===== src/rtl/systolic_tile_ctrl.sv =====
// Tile sequencer for an N x N systolic matrix-multiply array.
// Walks every (A row-tile, W column-tile) pair and produces skewed bank reads,
// per-PE multiply/accumulate enables and per-PE C RAM writes for each tile.
module systolic_tile_ctrl #(
  parameter int N        = 2,
  parameter int ADDR_W   = 8,
  parameter int C_ADDR_W = 8,
  parameter int SEG_W    = 7,
  parameter int LEN_W    = 8,
  parameter int RAM_LAT  = 1,
  parameter int MAC_LAT  = 1
) (
  input  logic                  clk,
  input  logic                  rst,
  input  logic                  start,
  input  logic [SEG_W-1:0]      a_seg_cnt,
  input  logic [SEG_W-1:0]      w_seg_cnt,
  input  logic [LEN_W-1:0]      seg_length,
  output logic                  busy,
  output logic                  done,
  output logic                  err,
  output logic [N-1:0]          a_rden,
  output logic [N-1:0]          w_rden,
  output logic [N*ADDR_W-1:0]   a_addr,
  output logic [N*ADDR_W-1:0]   w_addr,
  output logic [N*N-1:0]        en_mult,
  output logic [N*N-1:0]        clr_accum,
  output logic [N*N-1:0]        c_wren,
  output logic [C_ADDR_W-1:0]   c_addr
);

  // Fixed part of the tile period: skew across the array plus pipeline latencies.
  localparam int TOFF  = 2 * (N - 1) + RAM_LAT + MAC_LAT;
  localparam int CYC_W = $clog2((1 << LEN_W) + TOFF + 1);

  // Width wide enough for every size product and for the 2^W limits.
  localparam int P1 = SEG_W + LEN_W;
  localparam int P2 = 2 * SEG_W;
  localparam int P3 = ADDR_W + 1;
  localparam int P4 = C_ADDR_W + 1;
  localparam int P12 = (P1 > P2) ? P1 : P2;
  localparam int P34 = (P3 > P4) ? P3 : P4;
  localparam int PW  = (P12 > P34) ? P12 : P34;

  typedef enum logic [1:0] {IDLE, RUN, DONE} state_t;

  state_t               state_q, state_d;
  logic [CYC_W-1:0]     cyc_q, cyc_d;
  logic [SEG_W-1:0]     a_cnt_q, a_cnt_d, w_cnt_q, w_cnt_d;
  logic [SEG_W-1:0]     ta_q, ta_d, tw_q, tw_d;
  logic [LEN_W-1:0]     len_q, len_d;
  logic [ADDR_W-1:0]    a_base_q, a_base_d, w_base_q, w_base_d;
  logic [C_ADDR_W-1:0]  c_addr_q, c_addr_d;
  logic                 err_q, err_d;

  logic                 bad;
  logic [PW-1:0]        prod_al, prod_wl, prod_aw;
  logic [CYC_W-1:0]     len_ext, t_last;
  logic [ADDR_W-1:0]    len_addr;

  // Parameter legality for the values presented with start.
  always_comb begin
    prod_al = PW'(a_seg_cnt) * PW'(seg_length);
    prod_wl = PW'(w_seg_cnt) * PW'(seg_length);
    prod_aw = PW'(a_seg_cnt) * PW'(w_seg_cnt);
    bad = (a_seg_cnt == '0) || (w_seg_cnt == '0) || (seg_length == '0) ||
          (prod_al > (PW'(1) << ADDR_W)) ||
          (prod_wl > (PW'(1) << ADDR_W)) ||
          (prod_aw > (PW'(1) << C_ADDR_W));
  end

  assign len_ext  = CYC_W'(len_q);
  assign t_last   = len_ext + CYC_W'(TOFF - 1);
  assign len_addr = ADDR_W'(len_q);

  // State and run-context registers.
  always_ff @(posedge clk) begin
    if (rst) begin
      state_q  <= IDLE;
      cyc_q    <= '0;
      a_cnt_q  <= '0;
      w_cnt_q  <= '0;
      ta_q     <= '0;
      tw_q     <= '0;
      len_q    <= '0;
      a_base_q <= '0;
      w_base_q <= '0;
      c_addr_q <= '0;
      err_q    <= 1'b0;
    end else begin
      state_q  <= state_d;
      cyc_q    <= cyc_d;
      a_cnt_q  <= a_cnt_d;
      w_cnt_q  <= w_cnt_d;
      ta_q     <= ta_d;
      tw_q     <= tw_d;
      len_q    <= len_d;
      a_base_q <= a_base_d;
      w_base_q <= w_base_d;
      c_addr_q <= c_addr_d;
      err_q    <= err_d;
    end
  end

  // Next state: tile walk with ta outer, tw inner; bases advance by L per step.
  always_comb begin
    state_d  = state_q;
    cyc_d    = cyc_q;
    a_cnt_d  = a_cnt_q;
    w_cnt_d  = w_cnt_q;
    ta_d     = ta_q;
    tw_d     = tw_q;
    len_d    = len_q;
    a_base_d = a_base_q;
    w_base_d = w_base_q;
    c_addr_d = c_addr_q;
    err_d    = err_q;
    case (state_q)
      IDLE: begin
        if (start) begin
          a_cnt_d  = a_seg_cnt;
          w_cnt_d  = w_seg_cnt;
          len_d    = seg_length;
          err_d    = bad;
          cyc_d    = '0;
          ta_d     = '0;
          tw_d     = '0;
          a_base_d = '0;
          w_base_d = '0;
          c_addr_d = '0;
          state_d  = bad ? DONE : RUN;
        end
      end
      RUN: begin
        if (cyc_q != t_last) begin
          cyc_d = cyc_q + CYC_W'(1);
        end else begin
          cyc_d = '0;
          if (tw_q != w_cnt_q - SEG_W'(1)) begin
            tw_d     = tw_q + SEG_W'(1);
            w_base_d = w_base_q + len_addr;
            c_addr_d = c_addr_q + C_ADDR_W'(1);
          end else if (ta_q != a_cnt_q - SEG_W'(1)) begin
            tw_d     = '0;
            w_base_d = '0;
            ta_d     = ta_q + SEG_W'(1);
            a_base_d = a_base_q + len_addr;
            c_addr_d = c_addr_q + C_ADDR_W'(1);
          end else begin
            state_d = DONE;
          end
        end
      end
      DONE:    state_d = IDLE;
      default: state_d = IDLE;
    endcase
  end

  // Output decode: skewed windows relative to the in-tile cycle counter.
  always_comb begin
    busy      = (state_q != IDLE);
    done      = (state_q == DONE);
    err       = err_q;
    a_rden    = '0;
    w_rden    = '0;
    a_addr    = '0;
    w_addr    = '0;
    en_mult   = '0;
    clr_accum = '0;
    c_wren    = '0;
    c_addr    = '0;
    if (state_q == RUN) begin
      c_addr = c_addr_q;
      for (int unsigned i = 0; i < N; i++) begin
        if (cyc_q >= CYC_W'(i) && cyc_q < CYC_W'(i) + len_ext) begin
          a_rden[i] = 1'b1;
          w_rden[i] = 1'b1;
          a_addr[i*ADDR_W +: ADDR_W] = a_base_q + ADDR_W'(cyc_q - CYC_W'(i));
          w_addr[i*ADDR_W +: ADDR_W] = w_base_q + ADDR_W'(cyc_q - CYC_W'(i));
        end
        for (int unsigned j = 0; j < N; j++) begin
          if (cyc_q >= CYC_W'(RAM_LAT + i + j) &&
              cyc_q < CYC_W'(RAM_LAT + i + j) + len_ext)
            en_mult[i*N + j] = 1'b1;
          if (cyc_q == CYC_W'(RAM_LAT + i + j))
            clr_accum[i*N + j] = 1'b1;
          if (cyc_q == CYC_W'(RAM_LAT + i + j + MAC_LAT - 1) + len_ext)
            c_wren[i*N + j] = 1'b1;
        end
      end
    end
  end

endmodule

===== config.mk =====
export PLATFORM = ihp-sg13g2
export DESIGN_NAME = systolic_tile_ctrl
export DESIGN_NICKNAME = d
export VERILOG_FILES = /design/src/rtl/systolic_tile_ctrl.sv
export SDC_FILE = /design/constraint.sdc
export NUM_CORES = 1
export LEC_CHECK = 0
export BUFFER_PORTS_ARGS = -buffer_cell sg13g2_buf_1
export CAP_MARGIN = 10
export CELL_PAD_IN_SITES_DETAIL_PLACEMENT = 1
export CELL_PAD_IN_SITES_GLOBAL_PLACEMENT = 2
export CORE_MARGIN = 25
export CORE_UTILIZATION = 36
export DETAILED_ROUTE_END_ITERATION = 10
export PLACE_DENSITY = 0.86
export SLEW_MARGIN = 20
export SYNTH_ARGS = -nofsm -noshare
export SYNTH_HDL_FRONTEND = slang
export SYNTH_SLANG_ARGS = --single-unit

===== constraint.sdc =====
create_clock -name clk -period 2.6 [get_ports clk]
set_clock_uncertainty 0.05 [all_clocks]
set_input_delay 0.26 -clock clk [delete_from_list [all_inputs] [get_ports clk]]
set_output_delay 0.26 -clock clk [all_outputs]
set_load 0.02 [all_outputs]

# Word level (Yosys, flattened, before mapping)
# Cells that the tools add are included.
[totals]
regBits = 72
out_inout_bits = 59
rom_bits = 0
mem_bits_rw = 0
word_cells = 128
n_memories = 0
latchBits = 0
[classes]
n_mul = 3
order_cmp = 10
n_mux = 52
bitwise_logic = 0
div_mod_pow = 0
n_eq_ne = 17
n_shift = 0
add_sub_neg = 16
reduce_logical = 19
[ops]
columns = ["op", "count"]
rows = [
  ["two-way mux 8 bit", 15],
  ["two-way mux 7 bit", 7],
  ["adder 8 bit", 6],
  ["one-hot mux 8 bit (2 select lines)", 3],
  ["two-way mux 16 bit", 2],
  ["greater-than comparator 15 x 9 -> 1 bit (second input constant)", 2],
  ["multiplier 7 x 8 -> 15 bit", 2],
  ["one-hot mux 7 bit (2 select lines)", 2],
  ["== test 9 bit", 3],
  ["< comparator 9 bit", 3],
  ["adder 2 x 8 -> 9 bit (first input constant)", 2],
  ["== test 9 x 2 -> 1 bit (second input constant)", 2],
  ["greater-or-equal comparator 9 x 2 -> 1 bit (second input constant)", 2],
  ["two-way mux 9 bit", 2],
  ["one-hot mux 9 bit (2 select lines)", 1],
  ["adder 7 x 1 -> 7 bit (second input constant)", 2],
  ["greater-than comparator 14 x 9 -> 1 bit (second input constant)", 1],
  ["logical NOT 7 bit", 2],
  ["multiplier 7 x 7 -> 14 bit", 1],
  ["inequality test 7 bit", 2],
  ["subtractor 7 x 1 -> 7 bit (second input constant)", 2],
  ["two-way mux 2 bit", 6],
  ["two-way mux 4 bit", 3],
  ["two-way mux 1 bit", 10],
  ["other kinds (21)", 34],
]

# Logic depth before layout (Yosys ltp)
# Gate-level depths: netlist of run 1.
[logic_depth]
word_depth = 9
ltp_mapped = 21

# Worst setup path before layout of run 1
# OpenSTA, ideal clock, no wires.
[synth_timing]
path_kind = "input-to-reg"
from = "input w_seg_cnt[5]"
to = "register state_q[0]"
path_buffers = 3
path_slack_ps = -158
arrival_time_ps = 2587
required_time_ps = 2429
cell_stages = 18
setup_time_ps = 121
cell_sequence = "buf_8 buf_4 a22oi_1 o21ai_1 xor2_1 xnor2_1 xor2_1 mux2_1 a22oi_1 buf_1 or4_1 and4_1 and4_1 and4_1 and4_1 nand4_1 or4_1 a21oi_2"
[synth_between]
elab_chain_cells = 9
elab_cells_between_ends = 13
cone_classes = "mul (2); order compare (2); mux (3); reduce/logical (6)"
[synth_lines]
columns = ["item", "line_no", "rtl"]
rows = [
  ["start: declaration", "17", "input logic [SEG_W-1:0] w_seg_cnt,"],
  ["branches (longest 5 deep; another with multiplier 7 x 8 -> 15 bit)", "n/a", ""],
  ["logical OR 1 bit *", "68", "(prod_wl > (PW'(1) << ADDR_W)) ||"],
  ["two-way mux 2 bit *", "131", "state_d = bad ? DONE : RUN;"],
  ["two-way mux 2 bit *", "120", "if (start) begin"],
  ["one-hot mux 2 bit (2 select lines) *", "118", "case (state_q)"],
  ["end signal: assignment", "91", "state_q <= state_d;"],
  ["end: declaration", "47", "state_t state_q, state_d;"],
]
# Every way passes the cells marked *. The select of a mux whose other input is x is not followed.
# A chain may end at the register's enable or synchronous reset.

# Final worst setup path of run 1
[layout_timing]
from = "input a_seg_cnt[4]"
to = "register err_q (netlist: err)"
[layout_between]
elab_chain_cells = 6
elab_cells_between_ends = 10
cone_classes = "mul (2); order compare (2); reduce/logical (6)"
[layout_lines]
columns = ["item", "line_no", "rtl"]
rows = [
  ["start: declaration", "16", "input logic [SEG_W-1:0] a_seg_cnt,"],
  ["branches (longest 5 deep; another with multiplier 7 x 8 -> 15 bit)", "n/a", ""],
  ["logical OR 1 bit *", "68", ""],
  ["end signal: assignment", "101", "err_q <= err_d;"],
  ["end: declaration", "54", "logic err_q, err_d;"],
]
# Every way passes the cells marked *.

==> impl_metrics.yaml, run 1 <==
timing:
  drv_fanout: 1
  finalSetupViolCount: 5
  rsz0062_at_grt: "true"
  final-hold-violation-count: 0
  max_freq_mhz: 356
  slew_viol_final: 0
  slew-limit-headroom_pct: 83.9
  post-route-period-util_pct: 108
  fin_ws_ns: -0.211
  fin_setup_tns_ns: -0.712
  tightest_slew_ns: 0.403
  fin_crit_ns: 2.81
worst_setup_path:
  cp_slowest_cell: "nand3b_1"
  r2r_cells: 17
  path_class: "input port to flop"
  worst_path_largest_cell_delay_ns: 0.27
  path_common_cell: "o21ai_1"
  critPathMaxFanout: 5
  crit_path_start_kind: "input port"
  arrival_ns: 2.94
  r2r_slack_ns: 0.05
  timing.rr.start: "len_addr[0]"
  path_cells: "buf_16 > buf_16 > buf_1 > nand2_2 > o21ai_1 > a221oi_1 > buf_2 > buf_2 > xnor2_1 > buf_1 > o21ai_1 > buf_2 > nand2_1 > a21oi_1 > nand3b_1 > a221oi_1 > nor2b_1 > a21o_1 > o21ai_1 > nand4_1 > buf_1 > o21ai_1 > a21oi_1"
  rr_endpoint: "w_base_q[2]"
  end_kind: "flop"
  worstPathRequired_ns: 2.73
global_routing:
  grtUsageTotal_pct: 9.81
  grt_pass1_vias: 18900
  antenna_found_initial: 0
  grt_start_max_net_pins: 17
  gr-total-overflow: 0
  grt_pass1_wl_mm: 126
drt:
  routed_wl_mm: 84.1
  final_antenna_net_count: 0
  vias: 19500
  drc: 0
  viasPerCell: 6.12
  wl_per_cell_um: 26.4
  drtIter0Drc: 1315
  dr.pass1.iters: 4
finish:
  fin_nets: 3206
  drive_gt1_share_pct: 12.6
  area_growth_pct: 29.9
  antenna_cells: 0
  final_cell_mix: "buf_1, nand2_1, nor2_1"
  layout_commonest_cell: "buf_1"
clocking:
  cts_tree: "built"
  path_clk_slew_ns: 0.03
  cts_max_path_buffers: 2
  root_buffer: "buf_8"
  htreeDepth: 4
  insertion_delay_ns: 0.30
  hold_buffers: 0
  cts_sinks: 72
  numCtsBuffers: 17
floorplan:
  num_rows: 71
  start_util_pct: 36.8
  ioPinCount: 84
  dieArea_um2: 105000
  core_um2: 73300
  taps: 0
  fp.dieW_um: 324
  die_h_um: 324
synth:
  yosysSeqAreaShare_pct: 13.1
  synth_area_um2: 26900
  synth_warnings: 1
  ys_ff_latch: 72
  synthCells: 2385
  postSynthAreaPerCell_um2: 11.3
  ys_types: 37
min_path:
  hold_path_class: "input port to flop"
  holdPathStages: 2
  hold_path_end: "a_base_q[3]"
  min_from: "rst"
flow_run:
  maxCapViolCount: 0
placed_design:
  hpwl_mm: 65.3
  routabilityCongestion: 0.494
  portBuffers: 83
outcome:
  status: "finished, violations left"
  violations: "fanout limit, setup timing"
pwr:
  p_total_w: 0.00616
  power.leakage_nw: 2210
  powerDensity_nw_per_um2: 176
  irDropWorstVdd_mv: 7.91
-- layer usage --
metal   up-vias  global-route usage, %  wire length [um]  part of all wire (%)
Metal2     9121                   26.6             46600                    55
Metal5        -                      0                20                 0.024
Metal3      770                   13.5             31900                    38
Metal4        7                  0.640              5660                   6.7
Metal1     9610                      -                 -                     -
-- cell type report --
| type | count | area (um^2) |
|---|---|---|
| Sequential cell | 72 | 3540 |
| Fill cell | 5807 | 38300 |
| Clock buffer | 17 | 749 |
| Clock inverter | 8 | 43.5 |
| Multi-Input combinational cell | 1944 | 20600 |
| Timing Repair Buffer | 1016 | 9260 |
| Inverter | 58 | 321 |
| Tie cell | 72 | 523 |
-- worst max-delay path, delay by kind of cell --
| kind | cells | cell delay, ns |
|---|---|---|
| AO/OA/AOI/OAI | 9 | 1.11 |
| XOR/XNOR | 1 | 0.15 |
| AND/OR/NAND/NOR | 5 | 0.67 |
| buffers and inverters | 8 | 0.74 |
-- sequential cells by signal (all words and copies together) (netlist names) --
| name | flops |
|---|---|
| a_cnt_q | 7 |
| cyc_q | 9 |
| w_base_q | 8 |
| tw_q | 7 |
| state_q | 2 |
| a_base_q | 8 |
| w_cnt_q | 7 |
| c_addr_q | 8 |
| len_addr | 8 |
| err | 1 |
| ta_q | 7 |
-- through the flow --
| step | hold slack [ns] | instances | setup slack, ns | cell area [um^2] | util [%] |
|---|---|---|---|---|---|
| floorplan | 0.236 | 2456 | -0.0458 | 27600 | - |
| global placement | 0.247 | 2988 | -0.511 | 31300 | 42.7 |
| CTS | 0.131 | 3107 | -0.0419 | 33800 | 46.1 |
| detailed placement | 0.257 | 2991 | -0.669 | 31300 | 42.7 |
| global route | 0.137 | 3187 | -0.397 | 35000 | 47.7 |
| finish | 0.158 | 3187 | -0.211 | 35000 | 47.7 |
-- where the power goes --
part / switching (W) / internal (W) / total, W
Combinational: 0.00176 / 0.00151 / 0.00327
Clock: 0.000411 / 0.000930 / 0.00134
Sequential: 0.0000171 / 0.00153 / 0.00154
Total: 0.00219 / 0.00397 / 0.00616
-- worst max-delay path by stage --
stage	startpoint	to	cells after the start
2_1_floorplan	w_seg_cnt[2]	state_q[0]	18
3_3_place_gp	seg_length[2]	state_q[0]	19
3_5_place_dp	a_seg_cnt[1]	state_q[0]	21
4_1_cts	cyc_q[0]	en_mult[3]	15
5_1_grt	len_addr[0]	en_mult[3]	16
6_report	a_seg_cnt[4]	err	23
-- cell usage after synthesis --
library cell  instances  area, um^2
or2_1                45         408
nand4_1              53         577
mux2_1               47         853
tiehi                 1        7.26
xor2_1              102        1480
dfrbpq_1             72        3530
or3_1                18         229
nor4_2                3        65.3
nor2_1              230        1670
o21ai_1             163        1480
nand3_1              52         472
nor2b_1              48         435
nand2_1             314        2280
nor4_1               41         446
buf_2                49         445
nand3b_1             39         495
a21oi_2               4        58.1
a221oi_1             47         682
nand2b_2              1        14.5
a21oi_1             183        1660
buf_8                39         920
and2_1               79         717
inv_1                58         316
buf_1               200        1450
nand2b_1             40         363
nand2_2              12         131
or4_1                 7         102
and3_1               12         152
and4_1               23         334
a22oi_1              58         629
xnor2_1             201        2920
nor3_2                1        16.3
mux2_2                1        20.0
buf_4                22         319
a21o_1               49         622
nor2_2                4        43.5
nor3_1               67         608
-- what timing repair did --
action	CTS	global route
pin swaps	103	107
resized for setup	167	111
setup buffers	93	82
setup endpoints to repair	35	60
hold endpoints to repair	0	0
-- cell families (layout without fill, tap and decap cells) --
kind of cell	Yosys count	after routing	synth area share (%)
and+or+nand+nor	1089	1089	35.5
AOI/OAI and AO/OA	504	504	19.0
buffers and inverters	368	1099	12.8
xor gates and xnor gates	303	303	16.3
DFF	72	72	13.1
muxes	48	48	3.24
other	1	72	0.0269
Power figures use the tool's default switching activity.
==> inputs of run 2 (changes only) <==
- SETUP_SLACK_MARGIN: default -> 0.4
==> run 2 against run 1 <==
Effect of this change:
- the flow still finishes with violations (fanout limit, setup timing)
- combinational power increased by 3%
- cell area increased by 6.2%
- total power increased by 1.9%
- clock-buffer cell count unchanged
- sequential power about the same
- critical path depth unchanged
- first-iteration DRC count increased by 35%
- sequential cell count unchanged
- worst setup slack got worse by 0.057 ns
- non-clock buffer count increased by 52
- via count increased by 6.8%
- sequential share of layout area decreased by 0.56 points
- largest power group unchanged
==> impl_metrics.yaml, run 2 (same netlist as run 1, synthesis figures left out) <==
outcome:
  status: "finished, violations left"
  violations: "fanout limit, setup timing"
floorplan:
  taps: 0
  num_rows: 71
  dieArea_um2: 105000
  die_h_um: 324
  core_um2: 73300
  start_util_pct: 36.8
  fp.dieW_um: 324
  ioPinCount: 84
finish:
  fin_nets: 3258
  layout_commonest_cell: "buf_1"
  drive_gt1_share_pct: 17.8
  antenna_cells: 0
  regMostFlops: "cyc_q"
  multi_input_area_um2: 21000
  largest_reg_flops: 9
  final_cells: 3239
  register_area_um2: 3550
  stdcell_area_um2: 37100
  final_cell_mix: "buf_1, nand2_1, xnor2_1"
  area_growth_pct: 37.9
  fillers: 5654
worst_setup_path:
  end_kind: "flop"
  crit_path_start_kind: "input port"
  path_cells: "buf_16 > buf_8 > buf_2 > buf_1 > nand2_1 > o21ai_1 > nand2_2 > buf_1 > buf_1 > nor4_2 > nor4_2 > nor4_2 > a221oi_1 > buf_1 > buf_1 > buf_1 > buf_1 > and3_1 > a21oi_2 > and4_1 > nand4_1 > or4_1 > a21oi_2"
  r2r_cells: 18
  r2r_slack_ns: 0.16
  critPathMaxFanout: 7
  path_class: "input port to flop"
  timing.rr.start: "len_addr[0]"
  cp_slowest_cell: "or4_1"
  cpLargestDelayFamily: "simple AND/OR/NAND/NOR gates"
  rr_endpoint: "c_addr_q[4]"
  worst_path_largest_cell_delay_ns: 0.23
  worstPathRequired_ns: 2.72
  arrival_ns: 2.99
  path_common_cell: "buf_1"
  cp_num_buf_inv: 10
clocking:
  path_clk_slew_ns: 0.03
  hold_buffers: 0
  cts_max_path_buffers: 2
  numCtsBuffers: 17
  cts_tree: "built"
  htreeDepth: 4
  insertion_delay_ns: 0.30
  cts_sinks: 72
  root_buffer: "buf_8"
drt:
  wl_metal2_mm: 52.0
  dr_wl_metal3_mm: 34.0
  drtIter0Drc: 1779
  drc: 0
  dr.pass1.iters: 5
  viasPerCell: 6.44
  vias: 20800
  routed_wl_mm: 94.1
  wl_per_cell_um: 29.1
  route.metal4.wl_mm: 8.05
  final_antenna_net_count: 0
placed_design:
  routabilityCongestion: 0.499
  dpl_cell_area_um2: 31400
  hpwl_mm: 65.4
  portBuffers: 83
  dp_cells: 2956
pwr:
  power_switching_w: 0.00226
  switching_share_pct: 36.0
  power.leakage_nw: 2120
  clkPwrFrac_pct: 21.4
  powerDensity_nw_per_um2: 169
  power_frac_seq_pct: 24.7
  irDropWorstVdd_mv: 4.77
  power_frac_comb_pct: 53.9
  p_int_w: 0.00402
timing:
  slew-limit-headroom_pct: 83.6
  drv_fanout: 1
  final-hold-violation-count: 0
  fin_hold_ws_ns: 0.136
  max_freq_mhz: 349
  tightest_slew_ns: 0.411
  finalSetupViolCount: 10
  fin_crit_ns: 2.87
  slew_viol_final: 0
  post-route-period-util_pct: 110
  rsz0062_at_grt: "true"
  fin_ws_ns: -0.267
min_path:
  hold_path_class: "input port to flop"
  hold_path_end: "a_cnt_q[5]"
  min_from: "rst"
  holdPathStages: 2
global_routing:
  grt_start_max_net_pins: 17
  gr-total-overflow: 0
  grt_pass1_wl_mm: 132
  grtUsageTotal_pct: 10.4
  antenna_found_initial: 0
  grt_pass1_vias: 19200
flow_run:
  maxCapViolCount: 0
[run 2: changes by cell type in the layout (fill, tap and decap cells not counted), sizes merged]
cell | before | now
buf | 1033 | 1085
[run 2: worst max-delay path by stage]
stage / startpoint / end / cells past startpoint
3_3_place_gp: w_seg_cnt[5] / err / 19
6_report: seg_length[2] / state_q[0] / 23
3_5_place_dp: w_seg_cnt[5] / state_q[1] / 21
5_1_grt: seg_length[3] / err / 23
4_1_cts: cyc_q[0] / en_mult[3] / 16
2_1_floorplan: w_seg_cnt[2] / state_q[0] / 17
[run 2: repair_timing]
| item | in CTS | in global routing |
|---|---|---|
| pin swaps | 183 | 164 |
| endpoints found under the setup margin | 83 | 97 |
| resized for setup | 304 | 172 |
| gates cloned | 0 | 0 |
| setup buffers | 161 | 97 |
[run 2: power groups by stage]
stage	sequential [W]	combinational (W)	clock, W
after floorplan	0.00154	0.00196	0
after global placement	0.00156	0.00269	0
after detailed placement	0.00156	0.00284	0
after CTS	0.00154	0.00310	0.00135
after global routing	0.00155	0.00367	0.00140
final	0.00155	0.00338	0.00134
[run 2: final cells by class]
cell class	instances	area share, %
clock buffers	17	2.02
multi-input cells	1944	56.5
tie cells	72	1.41
inverters	58	0.982
clock inverters	8	0.117
flip-flops and latches	72	9.54
repair buffers	1068	29.4
[run 2: routing by layer]
layer	track usage (%)	vias to the layer above	part of all wire, %
Metal1	-	9724	-
Metal2	28.6	10000	55
Metal3	13.9	1114	36
Metal4	0.693	4	8.5
Metal5	0	-	0.037
[run 2: metrics by stage]
step,utilization [%],setup WS [ns],total power (W),setup TNS (ns)
6_report,50.7,-0.267,0.00627,-1.22
5_1_grt,50.7,-0.442,0.00662,-5.82
3_3_place_gp,42.8,-0.514,0.00425,-1.52
2_1_floorplan,-,-0.0456,0.00350,-0.0456
4_1_cts,48.0,-0.0117,0.00600,-0.0261
3_5_place_dp,42.8,-0.589,0.00439,-1.94
[run 2: worst reg2reg max path: stages (launching register included)]
cell and delay, ns:
dfrbpq_2 0.21, buf_2 0.11, nor2_2 0.05, nor2b_2 0.09
and4_2 0.24, xnor2_1 0.08, o21ai_1 0.10, a22oi_1 0.10
o21ai_1 0.20, nand2_2 0.13, nor2_2 0.10, nor2_2 0.09
or2_2 0.19, buf_1 0.09, buf_1 0.08, nor3_2 0.14
nand2_2 0.08, xor2_1 0.12, nor2_1 0.06
==> inputs of run 3 (changes only) <==
- ABC_AREA: default -> 1
- CAP_MARGIN: 10 -> 5
- CORE_UTILIZATION: 36 -> 34
- PLACE_DENSITY: 0.86 -> 0.85
==> run 3 against run 2 <==
Effect of this change:
- critical path type is now flop to output pin
- synthesized cell count fell by 11%
- global-route usage fell by 0.87 points
- total power rose by 19%
- highest routed layer unchanged
- the flow still finishes with violations (fanout limit, setup timing)
- worst setup slack improved by 0.14 ns
- area after synthesis fell by 19%
- largest power group unchanged
- register-to-register slack got worse by 0.09 ns
==> impl_metrics.yaml, run 3 <==
outcome:
  status: "finished, violations left"
  violations: "fanout limit, setup timing"
synth:
  synth_warnings: 1
  synthSimpleGateAreaFrac_pct: 41.1
  synth_largest_area_cell: "dfrbpq_1"
  synth_comb_area_leader: "simple AND/OR/NAND/NOR gates"
  synthCells: 2111
  ys_dominant_reg_cell: "dfrbpq_1"
  synth_common_cells: "nand2_1, inv_1, nor2_1, xnor2_1, nand3_1"
  yosysSeqAreaShare_pct: 16.2
  synth-xor-area-share_pct: 16.1
  synthMuxAreaShare_pct: 0
  yosysTopAreaCellShare_pct: 16.2
  synth.most_common_cell: "nand2_1"
  synth_compound_area_share_pct: 12.0
  postSynthAreaPerCell_um2: 10.3
  synthTopCellsByArea: "dfrbpq_1, nand2_1, xnor2_1"
  synth_area_um2: 21800
  ys_ff_latch: 72
  ys_types: 35
pwr:
  power.leakage_nw: 1790
  power_frac_comb_pct: 58.3
  irDropWorstVdd_mv: 6.03
  power_frac_seq_pct: 23.8
  powerDensity_nw_per_um2: 237
  p_int_w: 0.00455
  p_total_w: 0.00747
  switching_share_pct: 39.1
  power_switching_w: 0.00292
  clkPwrFrac_pct: 17.9
clocking:
  cts_tree: "built"
  cts_sinks: 72
  numCtsBuffers: 17
  cts_max_path_buffers: 2
  root_buffer: "buf_8"
  path_clk_slew_ns: 0.03
  htreeDepth: 4
  hold_buffers: 0
  insertion_delay_ns: 0.29
placed_design:
  portBuffers: 83
  routabilityCongestion: 0.530
  hpwl_mm: 51.4
  dp_cells: 2587
worst_setup_path:
  arrival_ns: 2.42
  end_kind: "output pin"
  path_class: "flop to output pin"
  worstPathRequired_ns: 2.29
  crit_path_start_kind: "flop"
  critPathMaxFanout: 3
finish:
  multi_input_area_um2: 16100
  register_area_um2: 3540
  antenna_cells: 0
  area_growth_pct: 44.4
  layout_commonest_cell: "buf_1"
  fillers: 5121
  drive_gt1_share_pct: 20.7
  regMostFlops: "cyc_q"
  largest_reg_flops: 9
  fin_nets: 3006
  final_cells: 2987
  final_cell_mix: "buf_1, nand2_1, inv_1"
global_routing:
  grtUsageTotal_pct: 9.52
  gr-total-overflow: 0
  grt_pass1_wl_mm: 107
  antenna_found_initial: 0
  grt_start_max_net_pins: 17
  grt_pass1_vias: 16100
timing:
  fin_ws_ns: -0.127
  slew_viol_final: 0
  drv_fanout: 1
  tightest_slew_ns: 0.302
  max_freq_mhz: 367
  post-route-period-util_pct: 105
  fin_crit_ns: 2.73
  rsz0062_at_grt: "true"
  final-hold-violation-count: 0
  finalSetupViolCount: 9
  slew-limit-headroom_pct: 88.0
drt:
  final_antenna_net_count: 0
  vias: 16500
  routed_wl_mm: 74.4
  drtIter0Drc: 1038
  wl_per_cell_um: 24.9
  drc: 0
  viasPerCell: 5.52
  dr.pass1.iters: 4
floorplan:
  core_um2: 63000
  taps: 0
  dieArea_um2: 91900
  fp.dieW_um: 303
  start_util_pct: 34.6
  num_rows: 66
  die_h_um: 303
  ioPinCount: 84
min_path:
  hold_path_class: "input port to flop"
flow_run:
  maxCapViolCount: 0
[run 3: cell types whose count changed in the layout (fill, tap and decap cells not counted), moves of 39 or more]
| cell | change |
|---|---|
| mux2_1 | -43 |
| a21o_1 | -39 |
| inv_2 | +40 |
| nand4_1 | -45 |
| nand2_2 | +102 |
| buf_1 | -92 |
| nand3_1 | +90 |
| a221oi_1 | -46 |
| o21ai_1 | -64 |
| and2_1 | -50 |
| inv_1 | +202 |
| nand2_1 | +63 |
[run 3: power by group through the flow]
stage	combinational, W	clock, W	sequential (W)
global route	0.00476	0.00140	0.00179
global placement	0.00302	0	0.00177
finish	0.00436	0.00134	0.00178
detailed placement	0.00316	0	0.00177
CTS	0.00365	0.00136	0.00176
floorplan	0.00230	0	0.00171
[run 3: per-stage QoR]
step / cell area [um^2] / worst slack [ns] / hold WS [ns] / utilization [%] / setup TNS, ns
2_1_floorplan: 22300 / 0.163 / 0.222 / - / 0
3_3_place_gp: 25100 / -0.185 / 0.238 / 39.9 / -0.520
3_5_place_dp: 25100 / -0.357 / 0.256 / 39.9 / -1.02
4_1_cts: 29300 / 0.104 / 0.200 / 46.6 / 0
5_1_grt: 31500 / -0.310 / 0.216 / 50.0 / -3.10
6_report: 31500 / -0.127 / 0.225 / 50.0 / -0.508
[run 3: area by class of cell]
| cell class | instances | share of cell area (%) |
|---|---|---|
| clock buffers | 17 | 2.38 |
| inverters | 301 | 5.54 |
| flip-flops and latches | 72 | 11.3 |
| repair buffers | 914 | 27.9 |
| multi-input cells | 1603 | 51.2 |
| clock inverters | 8 | 0.138 |
| tie cells | 72 | 1.66 |
[run 3: path summary, 6_finish.rpt]
| check | slack (ns) | startpoint | cells after the start | to |
|---|---|---|---|---|
| max | -0.13 | cyc_q[1] | 20 | w_addr[15] |
| min | 0.22 | rst | 2 | w_base_q[7] |
| max reg2reg | 0.07 | len_addr[1] | 23 | c_addr_q[7] |
| min reg2reg | 0.26 | ta_q[2] | 2 | ta_q[2] |
[run 3: routing by layer]
| layer | GRT usage (%) | wire, um | up-vias |
|---|---|---|---|
| Metal1 | - | - | 8292 |
| Metal2 | 26.3 | 43100 | 7569 |
| Metal3 | 12.5 | 25900 | 612 |
| Metal4 | 0.904 | 5330 | 5 |
| Metal5 | 0 | 26 | - |
[run 3: logic make-up (layout without fill, tap and decap cells)]
logic type,count (synthesis),count (layout)
AND/OR/NAND/NOR,1085,1085
buffers and inverters,435,1240
AO/OA/AOI/OAI,276,276
XOR/XNOR,242,242
flip-flops,72,72
other,1,72
[run 3: critical path, stage by stage (launching register included)]
cell	delay [ns]
dfrbpq_2	0.19
nor2_2	0.12
buf_1	0.12
inv_2	0.04
nor2_2	0.08
xnor2_1	0.18
buf_2	0.14
xnor2_1	0.15
nor2_2	0.10
a21oi_2	0.09
o21ai_1	0.12
nand2_2	0.07
inv_2	0.04
a21oi_2	0.07
inv_2	0.06
nand2_2	0.04
inv_2	0.04
a21oi_1	0.11
o21ai_1	0.10
a21oi_1	0.12
buf_2	0.14
[run 3: timing repair]
item                                    4_1_cts  5_1_grt
endpoints found under the setup margin       71       84
cloned                                        0        0
setup buffers                               287       88
pin swaps                                   149      179
gates resized for setup                     278      286
